[src/rtl/generic_divider_pkg.sv]
`default_nettype none
// +--------------------------------------------------------------------+
// | generic_divider_pkg: shared state encodings for the divider        |
// | rev 1.0                                                            |
// +--------------------------------------------------------------------+
package generic_divider_pkg;

  typedef enum logic [1:0] {
    ST_IDLE   = 2'd0,
    ST_DIVIDE = 2'd1,
    ST_DONE   = 2'd2
  } state_t;

endpackage
`default_nettype wire

[src/rtl/generic_subtractor.sv]
`default_nettype none
// +--------------------------------------------------------------------+
// | generic_subtractor: S = A - B as A + ~B + 1 over a full-adder chain|
// | rev 1.0                                                            |
// +--------------------------------------------------------------------+
module generic_subtractor #(
  parameter int w = 9
) (
  input  logic [w-1:0] A,
  input  logic [w-1:0] B,
  output logic [w-1:0] S,
  output logic         borrowout
);

  logic [w:0]   carry;
  logic [w-1:0] b_inv;

  assign carry[0] = 1'b1;
  assign b_inv    = ~B;

  for (genvar i = 0; i < w; i++) begin : g_fa
    assign S[i]       = A[i] ^ b_inv[i] ^ carry[i];
    assign carry[i+1] = (A[i] & b_inv[i]) | (carry[i] & (A[i] ^ b_inv[i]));
  end

  // No carry out of the top bit means A < B.
  assign borrowout = ~carry[w];

endmodule
`default_nettype wire

[src/rtl/generic_divider.sv]
`default_nettype none
// +--------------------------------------------------------------------+
// | generic_divider: iterative restoring unsigned divider, 1 bit/clock |
// | rev 1.0                                                            |
// +--------------------------------------------------------------------+
module generic_divider
  import generic_divider_pkg::*;
#(
  parameter int n = 8
) (
  input  logic         clk,
  input  logic         reset,
  input  logic         start,
  input  logic [n-1:0] dividend,
  input  logic [n-1:0] divisor,
  output logic [n-1:0] quotient,
  output logic [n-1:0] remainder,
  output logic         busy,
  output logic         done,
  output logic         divByZero
);

  localparam int CW = $clog2(n + 1);

  state_t          state;
  state_t          state_next;
  logic [n:0]      r;
  logic [n-1:0]    q;
  logic [n-1:0]    d;
  logic [CW-1:0]   cnt;
  logic [n:0]      rs;
  logic [n:0]      diff;
  logic            borrow;
  logic [n:0]      r_next;
  logic [n-1:0]    q_next;
  logic            zero_div;
  logic            last_iter;
  logic            unused_r_msb;

  // The top bit of R is always zero once an iteration settles.
  assign unused_r_msb = r[n];
  assign rs           = {r[n-1:0], q[n-1]};

  generic_subtractor #(
    .w(n + 1)
  ) u_sub (
    .A        (rs),
    .B        ({1'b0, d}),
    .S        (diff),
    .borrowout(borrow)
  );

  assign r_next    = borrow ? rs : diff;
  assign q_next    = {q[n-2:0], ~borrow};
  assign zero_div  = (cnt == CW'(n)) && (d == '0);
  assign last_iter = (cnt == CW'(1));

  always_comb begin
    state_next = state;
    case (state)
      ST_IDLE:   if (start) state_next = ST_DIVIDE;
      ST_DIVIDE: if (zero_div || last_iter) state_next = ST_DONE;
      ST_DONE:   state_next = ST_IDLE;
      default:   state_next = ST_IDLE;
    endcase
  end

  always_ff @(posedge clk or negedge reset) begin
    if (!reset) begin
      state     <= ST_IDLE;
      r         <= '0;
      q         <= '0;
      d         <= '0;
      cnt       <= '0;
      quotient  <= '0;
      remainder <= '0;
      busy      <= 1'b0;
      done      <= 1'b0;
      divByZero <= 1'b0;
    end else begin
      state <= state_next;
      case (state)
        ST_IDLE: begin
          if (start) begin
            q         <= dividend;
            d         <= divisor;
            r         <= '0;
            cnt       <= CW'(n);
            busy      <= 1'b1;
            divByZero <= 1'b0;
          end
        end
        ST_DIVIDE: begin
          if (zero_div) begin
            // Q still holds the untouched dividend on the first iteration.
            quotient  <= '1;
            remainder <= q;
            divByZero <= 1'b1;
            done      <= 1'b1;
          end else begin
            r   <= r_next;
            q   <= q_next;
            cnt <= cnt - CW'(1);
            if (last_iter) begin
              quotient  <= q_next;
              remainder <= r_next[n-1:0];
              done      <= 1'b1;
            end
          end
        end
        ST_DONE: begin
          done <= 1'b0;
          busy <= 1'b0;
        end
        default: ;
      endcase
    end
  end

endmodule
`default_nettype wire

[config.mk]
export PLATFORM = asap7
export DESIGN_NAME = generic_divider
export DESIGN_NICKNAME = d
export VERILOG_FILES = /design/src/rtl/generic_divider_pkg.sv /design/src/rtl/generic_subtractor.sv /design/src/rtl/generic_divider.sv
export SDC_FILE = /design/constraint.sdc
export NUM_CORES = 1
export LEC_CHECK = 0
export ABC_AREA = 1
export BUFFER_PORTS_ARGS = -buffer_cell BUFx2_ASAP7_75t_R
export CAP_MARGIN = 20
export CELL_PAD_IN_SITES_DETAIL_PLACEMENT = 1
export CELL_PAD_IN_SITES_GLOBAL_PLACEMENT = 2
export CORE_MARGIN = 1
export CORE_UTILIZATION = 43
export CORNER = BC
export CTS_BUF_LIST = BUFx16f_ASAP7_75t_R
export DETAILED_ROUTE_END_ITERATION = 16
export HOLD_SLACK_MARGIN = 10.0
export PLACE_DENSITY_LB_ADDON = 0.1
export SYNTH_ARGS = -nofsm -noshare
export SYNTH_HDL_FRONTEND = slang
export SYNTH_SLANG_ARGS = --single-unit
export TNS_END_PERCENT = 50
[constraint.sdc]
# times in ps, capacitances in fF
create_clock -name clk -period 899 [get_ports clk]
set_input_delay 89.9 -clock clk [delete_from_list [all_inputs] [get_ports clk]]
set_output_delay 89.9 -clock clk [all_outputs]
set_load 1 [all_outputs]
After elaboration in Yosys (flattened, before gate mapping)
Cells that the tools add are included.

Add/sub/neg operators: 1. $mul: 0. Div/mod/pow operators: 0. Order comparisons: 0. Equal/unequal tests: 9. Shifts and indexed selects: 0. Muxes and demuxes: 25. Bitwise gates (word level): 44. Reduce and logical (&&, ||, !) cells: 15.

Operators with widths (count): 2-to-1 mux 8 bit (9); case mux 8 bit (2 select lines) (2); AND 1 bit (17); XOR 1 bit (16); AND reduction 2 bit (5); NOT 8 -> 9 bit (1); OR 1 bit (9); logical NOT 8 bit (1); 2-to-1 mux 4 bit (2); inequality test 2 bit (second input constant) (4); case mux 4 bit (2 select lines) (1); nonzero test 2 bit (4); case mux 1 bit (2 select lines) (3); AND reduction 3 bit (2); 2-to-1 mux 1 bit (5); == test 4 x 1 -> 1 bit (second input constant) (1); == test 4 bit (second input constant) (1); 2-to-1 mux 2 bit (2); case mux 2 bit (2 select lines) (1); subtractor 4 x 1 -> 4 bit (second input constant) (1); inequality test 3 bit (second input constant) (1); == test 2 x 1 -> 1 bit (second input constant) (1); == test 2 bit (second input constant) (1); logical NOT 2 bit (1); 3 further kinds (3).

Bits in registers: 49. Latch bits: 0. RAM bits: 0. Memory bits (read-only): 0. Input port bits: 19. Output and inout bits: 19. Memories kept: 0.

Depth between registers and ports, before layout
Gate-level depths: netlist (run 1).

Depth after elaboration: 22. Gate-level depth with buffers: 19. Gate-level depth less buffers: 19.

Hierarchy
Synthesis (run 1) repeated with hierarchy kept, for this count alone.

Cell total of the unflattened synthesis: 345. Area, all modules: 46.058 um^2.

Modules (own cells, without submodules): generic_divider (instances 1, cells each 319, area an instance 43.463 um^2, seq. area each 18.575 um^2); generic_subtractor (instances 1, cells each 26, area an instance 2.595 um^2, seq. area each 0.000 um^2).

Least setup slack after synthesis (run 1)
No wires, ideal clock.

Path kind: reg2reg. Start point: reg q[7]. End point: reg remainder[1]. Setup time: 15.1 ps. Arrival time: 349.7 ps. Required time: 883.9 ps. Setup slack: 534.2 ps. Stages on the path, launching flop included: 20. Buffers on the path: 0. Period minus slack after synthesis: 364.8 ps. Path through: DFFASRHQNx1 > INVx1 > NOR2x1 > FAx1 > INVx1 > FAx1 > INVx1 > FAx1 > INVx1 > FAx1 > INVx1 > FAx1 > INVx1 > FAx1 > INVx1 > OAI21x1 > INVx4 > NAND2x1 > AOI21x1 > OAI21x1.

Word-level cells in the longest chain between the ends: 21.

Ends and longest elaborated chain: start, declared (line generic_divider.sv:28) `logic [n-1:0] q;`; start signal, assigned (line generic_divider.sv:85) `q <= dividend;`; start signal, assigned (line generic_divider.sv:102) `q <= q_next;`; AND 1 bit / XOR 1 bit (equally long branches) (line generic_subtractor.sv:23) `assign carry[i+1] = (A[i] & b_inv[i]) | (carry[i] & (A[i] ^ b_inv[i]));`; OR 1 bit * (line generic_subtractor.sv:23); AND 1 bit (line generic_subtractor.sv:23); OR 1 bit (line generic_subtractor.sv:23); AND 1 bit (line generic_subtractor.sv:23); OR 1 bit (line generic_subtractor.sv:23); AND 1 bit (line generic_subtractor.sv:23); OR 1 bit (line generic_subtractor.sv:23); [... 5 more ...]; OR 1 bit (line generic_subtractor.sv:23); AND 1 bit (line generic_subtractor.sv:23); OR 1 bit (line generic_subtractor.sv:23); AND 1 bit (line generic_subtractor.sv:23); OR 1 bit (line generic_subtractor.sv:23); 2-to-1 mux 8 bit * (line generic_divider.sv:53) `assign r_next = borrow ? rs : diff;`; 2-to-1 mux 8 bit * (line generic_divider.sv:104) `if (last_iter) begin`; 2-to-1 mux 8 bit * (line generic_divider.sv:94) `if (zero_div) begin`; end signal, assigned (line generic_divider.sv:97) `remainder <= q;`; end signal, assigned (line generic_divider.sv:106) `remainder <= r_next[n-1:0];`; end, declared (line generic_divider.sv:17) `output logic [n-1:0] remainder,`.

Every way passes the cells marked *; elsewhere a longest branch is shown, timed or not. The select of a mux whose other input is x is not followed. A chain may end at the register's enable or synchronous reset.

Worst setup path after layout (run 1)
Start point: reg q[7]. End point: reg remainder[5].

Word-level cells in the longest chain between the ends: 21.

Ends and longest elaborated chain (line): AND 1 bit / XOR 1 bit (equally long branches) (generic_subtractor.sv:23); OR 1 bit * (generic_subtractor.sv:23); AND 1 bit * (generic_subtractor.sv:23); OR 1 bit * (generic_subtractor.sv:23); AND 1 bit * (generic_subtractor.sv:23); OR 1 bit * (generic_subtractor.sv:23); AND 1 bit * (generic_subtractor.sv:23); OR 1 bit * (generic_subtractor.sv:23); [... 5 more ...]; OR 1 bit (generic_subtractor.sv:23); AND 1 bit (generic_subtractor.sv:23); OR 1 bit (generic_subtractor.sv:23); AND 1 bit (generic_subtractor.sv:23); OR 1 bit (generic_subtractor.sv:23); 2-to-1 mux 8 bit * (generic_divider.sv:53); 2-to-1 mux 8 bit * (generic_divider.sv:104); 2-to-1 mux 8 bit * (generic_divider.sv:94).

Marked as above.

==> flow_metrics.tcl, run 1 <==
set metrics [dict create \
    path_cells "INVx1, NOR2x1, FAx1, INVx1, FAx1, INVx1, FAx1, INVx1, FAx1, INVx1, FAx1, INVx1, FAx1, INVx1, OAI21x1, INVx4, NAND2x1, AOI21x1, OAI21x1" \
    remaining_drc_errors 0 \
    wl_m2_um 335 \
    cts_buffer_depth 2 \
    powerDensity_nw_per_um2 12700 \
    viasPerCell 6.10 \
    synth_area_leader_cell "DFFASRHQNx1" \
    cts.clk_slew.worst_paths_ps 10 \
    numCtsBuffers 5 \
    gp_congestion 0.544 \
    synth_comb_area_leader "compound AO/OA/AOI/OAI gates" \
    drive_above_1_share 0.180 \
    vias 2783 \
    tritoncts "built" \
    cts_setup_buffers 0 \
    synth_xor_area_frac 0.0184 \
    final_util 0.524 \
    syn_area_per_cell_um2 0.145 \
    max_cap_viol_count 0 \
    placed_cell_area_um2 49.1 \
    grt_max_degree 50 \
    gr-usage-all-layers 0.0742 \
    combPwrFrac 0.591 \
    intPower_uw 338 \
    final_common_cell "INVx1" \
    critPathMaxFanout 9 \
    cp_data_arrival_time_ps 406 \
    dp.cells 448 \
    period_minus_slack_ps 390 \
    worst_setup_path_start_kind "flip-flop" \
    hold_viol_final 0 \
    ys_ff_latch 49 \
    fmax_mhz 2560 \
    grt_pass1_wl_um 1400 \
    setup_violations 0 \
    core_um2 97.1 \
    synth_top_cell_area_share 0.426 \
    cp_slowest_cell "DFFASRHQNx1" \
    finalNonFillerCells 456 \
    worst_pin_slew_ps 205 \
    layout_setup_ws_ps 509 \
    num_rows 36 \
    fin_skew_ps 4.38 \
    synthTopCellsByArea "DFFASRHQNx1 43%, OAI21x1 10%, NAND2x1 7.8%" \
    routed_wirelength_um 831 \
    clock_latency_ps 34 \
    holdWs_ps 38.3 \
    ant_nets 0 \
    crit_family "buffers and inverters" \
    cts_resized 0 \
    rsz0062_at_grt "no" \
    hold_path_class "reg -> reg" \
    cts_root_buffer "BUFx16f" \
    final_cell_mix "52 x INVx1, 49 x DFFASRHQNx1, 49 x TIEHIx1" \
    n_antenna_cell 0 \
    drt_iter0_markers 53 \
    fin_crit_sh 0.434 \
    h-tree-depth 2 \
    relSlewSlack 0.358 \
    pwr-share-seq 0.280 \
    wl_m3_um 416 \
    cts.sinks 49 \
    die_w_um 12.1 \
    synth_cell_types 32 \
    yosys_warnings 1 \
    path_class "reg -> reg" \
    leakagePower_nw 24.1 \
    place.port_buffers 37 \
    overflow 0 \
    p_switching_uw 310 \
    end_kind "flip-flop" \
    hpwlAfterDp_um 634 \
    p_total_uw 649 \
    grt_pass1_vias 2792 \
    wl_per_cell_um 1.82 \
    wl_m4_um 52 \
    slowest_delay_ps 48 \
    netlist_area_um2 43.6 \
    netlist_instances 301 \
    vdd_drop_max_uv 3020 \
    top_layer "M5" \
    hold_buffers 0 \
    die_h_um 12.1 \
    yosys.area_share.simple 0.192 \
    pwr-share-clk 0.130 \
    design_area_um2 50.9 \
    swShare 0.478 \
    dp_slack_ps 510 \
    crit_top_cell "INVx1" \
    ios 38 \
    critPathBufInv 8 \
    status "completed" \
    ys_seq_area_frac 0.426 \
    synth-adder-area-share 0.0281 \
    crit_required_ps 915 \
    tns_ps 0 \
    slew_viol_final 0 \
    synthToLayoutAreaGrowth_pct 16.8 \
    synth-compound-area-share 0.235 \
    design.die.area_um2 146 \
    initial_core_util 0.449 \
    nets 408 \
    first_pass_iters 2 \
]
-- cell usage after synthesis --
cell	instances
AND3x1	1
AND4x1	1
AO21x1	14
AOI21x1	21
AOI22x1	5
BUFx12f	2
BUFx2	2
BUFx3	2
BUFx4f	2
BUFx5	1
BUFx6f	1
DFFASRHQNx1	49
FAx1	6
INVx1	52
INVx2	3
INVx3	2
INVx4	3
INVx6	1
NAND2x1	39
NAND2x2	5
NAND3x1	7
NAND3x2	1
NOR2x1	22
NOR2x2	3
NOR3x1	1
OA21x2	1
OAI21x1	38
OAI22x1	9
OR4x1	1
TIEHIx1	1
XNOR2x2	1
XOR2x2	4
-- logic make-up after synthesis --
group | Yosys count
AOI/OAI and AO/OA | 88
adders and majority gates | 6
DFF | 49
buffers and inverters | 71
xor gates and xnor gates | 5
and+or+nand+nor | 81
other | 1
-- state kept, by name, summed over array words and instances, names as in the netlist --
register,cells
busy,1
d,8
state,2
q,8
r,8
remainder,8
quotient,8
divByZero,1
cnt,4
done,1
-- power by group through the flow --
stage               Sequential, mW  Combinational, mW  Clock, mW
finish                       0.182              0.383     0.0840
floorplan                    0.178              0.347          0
detailed placement           0.184              0.385          0
global placement             0.183              0.383          0
CTS                          0.182              0.386     0.0852
global route                 0.185              0.405     0.0874
-- cell type report --
class	count	area (µm²)
fill	678	46.2
clock buffer	5	1.60
clock inverter	3	0.175
tie	49	2.14
multi-input combinational	180	20.6
timing repair buffer	37	2.70
tap	72	2.10
sequential	49	18.6
inverter	61	2.97
-- final timing paths --
check / end / start / slack, ps / depth (start not counted)
min reg2reg: r[7] / r[7] / 38 / 1
max: remainder[5] / q[7] / 509 / 19
min: r[7] / r[7] / 38 / 1
max reg2reg: remainder[5] / q[7] / 509 / 19
max in group asynchronous: remainder[3] / reset / 775 / 1
min in group asynchronous: quotient[1] / reset / 90 / 1
-- routing by layer --
layer  vias up  global-route usage
M7           -                   0
M6           0                   0
M5           0              0.0194
M4          28              0.0193
M3         108               0.149
M2        1599               0.175
M1        1048                   -
(Power assumes the default switching activity.)
==> run 2, diff against run 1 <==
- ABC_AREA: 1 -> 0
- CORE_UTILIZATION: 43 -> 36
- clock period: 899 -> 330 ps (I/O delays scaled with it)
==> flow_metrics.tcl, run 2 <==
set metrics [dict create \
    vdd_drop_max_uv 9130 \
    n_antenna_cell 0 \
    violations "setup timing" \
    vias 2786 \
    critPathMaxFanout 7 \
    wl_per_cell_um 1.84 \
    num_rows 38 \
    synth-main-ff-cell "DFFASRHQNx1" \
    yosysMostFrequentCell "DFFASRHQNx1" \
    ys_ff_latch 49 \
    swShare 0.404 \
    relSlewSlack 0.409 \
    cts.sinks 49 \
    design.die.area_um2 157 \
    grtUsagem3 0.133 \
    syn_area_per_cell_um2 0.146 \
    intPower_mw 1.03 \
    leakagePower_nw 24.0 \
    synthToLayoutAreaGrowth_pct 23.5 \
    routed_wirelength_um 828 \
    netlist_instances 274 \
    numCtsBuffers 5 \
    synth_top_cell_area_share 0.464 \
    tritoncts "built" \
    hold_buffers 0 \
    final_cell_mix "49 x DFFASRHQNx1, 49 x TIEHIx1, 46 x INVx1" \
    combPwrFrac 0.585 \
    max_cap_viol_count 0 \
    holdWs_ps 12.7 \
    remaining_drc_errors 0 \
    fmax_mhz 2720 \
    drt_iter0_markers 60 \
    yosys-top-cells-count "49 x DFFASRHQNx1, 46 x INVx1, 27 x AO21x1" \
    cts.clk_slew.worst_paths_ps 11 \
    worst_pin_slew_ps 189 \
    yosys_warnings 1 \
    fin_crit_sh 1.12 \
    clock_latency_ps 33 \
    path_class "reg -> reg" \
    hold_viol_final 0 \
    period_minus_slack_ps 368 \
    use_m4 0.0171 \
    design_area_um2 49.5 \
    fin_skew_ps 2.90 \
    first_pass_iters 4 \
    die_w_um 12.5 \
    end_kind "flip-flop" \
    synth_area_leader_cell "DFFASRHQNx1" \
    h-tree-depth 2 \
    crit_required_ps 347 \
    grt_pass1_vias 2659 \
    place.port_buffers 37 \
    tns_ps -499 \
    die_h_um 12.5 \
    worst_setup_path_start_kind "flip-flop" \
    gp_congestion 0.538 \
    ant_nets 0 \
    hold_path_class "in -> reg" \
    layout_setup_ws_ps -38.0 \
    ys_async_sr_fraction 1.00 \
    ios 38 \
    pwr-share-seq 0.280 \
    rsz0062_at_grt "yes" \
    setup_violations 18 \
    grt_pass1_wl_um 1350 \
    p_switching_uw 698 \
    cts_buffer_depth 2 \
    synthTopCellsByArea "DFFASRHQNx1 46%, AO21x1 5.9%, NAND2x1 5.5%" \
    pwr-share-clk 0.135 \
    hpwlAfterDp_um 607 \
    nets 398 \
    grt_max_degree 50 \
    gr-usage-all-layers 0.0667 \
    placed_cell_area_um2 47.0 \
    drive_above_1_share 0.326 \
    overflow 0 \
    viasPerCell 6.19 \
    status "finished, violations left" \
    slew_viol_final 0 \
    ys_seq_area_frac 0.464 \
    initial_core_util 0.372 \
    fillCellCount 714 \
    cp_data_arrival_time_ps 385 \
    core_um2 107 \
    synth_cell_types 36 \
    powerDensity_nw_per_um2 35000 \
    cts_root_buffer "BUFx16f" \
    netlist_area_um2 40.0 \
    grt_most_used_layer "M2" \
    use_m2 0.157 \
]
==> run 2: cell count changes in the layout (fill, tap and decap cells not counted), moves of 8 or more <==
cell	change
BUFx3	+17
OAI21x1	-32
OA21x2	+15
AOI21x1	-20
NAND2x1	-19
AO21x1	+13
AO221x1	+8
NOR2x1	-18
AND2x2	+23
==> run 2: worst paths after layout <==
check | startpoint | end | slack (ps) | depth (start not counted)
min reg2reg | remainder[3] | remainder[3] | 39 | 1
max in group asynchronous | reset | r[1] | 259 | 1
min in group asynchronous | reset | busy | 20 | 1
min | divisor[7] | d[7] | 13 | 2
max | d[0] | remainder[2] | -38 | 19
max reg2reg | d[0] | remainder[2] | -38 | 19
==> run 2: cell type report <==
class                      instances  area (µm²)  area share
sequential                        49        18.6       0.376
tap                               76        2.22      0.0448
tie                               49        2.14      0.0433
clock buffer                       5        1.60      0.0324
multi-input combinational        166        18.2       0.367
timing repair buffer              55        4.33      0.0876
clock inverter                     3       0.219     0.00442
inverter                          47        2.20      0.0445
==> run 2: metal layers <==
| layer | share of wire | wire (µm) |
|---|---|---|
| M7 | 0 | 0 |
| M4 | 0.068 | 56 |
| M6 | 0 | 0 |
| M3 | 0.49 | 409 |
| M5 | 0.027 | 22 |
| M2 | 0.41 | 339 |
==> run 2: timing repair <==
item	CTS	global route
setup buffers	2	1
setup endpoints to repair	18	18
pin swaps	10	14
gates resized for setup	5	0
cloned	1	0
==> run 2: stage by stage <==
stage / setup slack (ps) / instances / total power [mW] / util
after floorplan: -35.8 / 322 / 1.30 / -
after global placement: -32.7 / 438 / 1.45 / 0.438
after detailed placement: -35.4 / 438 / 1.46 / 0.438
after CTS: -36.8 / 449 / 1.74 / 0.459
after global routing: -58.4 / 450 / 1.80 / 0.460
final: -38.0 / 450 / 1.73 / 0.460
==> run 2: power groups by stage <==
| stage | combinational, mW | clock [mW] | sequential, mW |
|---|---|---|---|
| 3_3_place_gp | 0.963 | 0 | 0.489 |
| 2_1_floorplan | 0.824 | 0 | 0.480 |
| 3_5_place_dp | 0.968 | 0 | 0.489 |
| 6_report | 1.01 | 0.233 | 0.484 |
| 5_1_grt | 1.07 | 0.242 | 0.493 |
| 4_1_cts | 1.02 | 0.236 | 0.485 |
==> run 2: cell families after synthesis <==
| logic type | after synthesis | synth area share |
|---|---|---|
| XOR/XNOR | 1 | 0.00401 |
| flip-flops | 49 | 0.464 |
| adder cells (fa/ha/maj) | 6 | 0.0306 |
| other | 1 | 0.00109 |
| AO/OA/AOI/OAI | 84 | 0.238 |
| AND/OR/NAND/NOR | 75 | 0.174 |
| buffers and inverters | 58 | 0.0885 |
==> run 2: critical path: stages (launching register included) <==
cell         delay (ps)
DFFASRHQNx1          43
INVx1                10
AND2x2               18
FAx1                 16
INVx1                12
FAx1                 17
INVx1                12
FAx1                 16
INVx1                12
FAx1                 16
INVx1                12
FAx1                 17
INVx1                14
FAx1                 30
NOR2x1               18
AOI22x1              17
BUFx6f               21
NAND2x1               9
OA211x2              28
OAI22x1              10
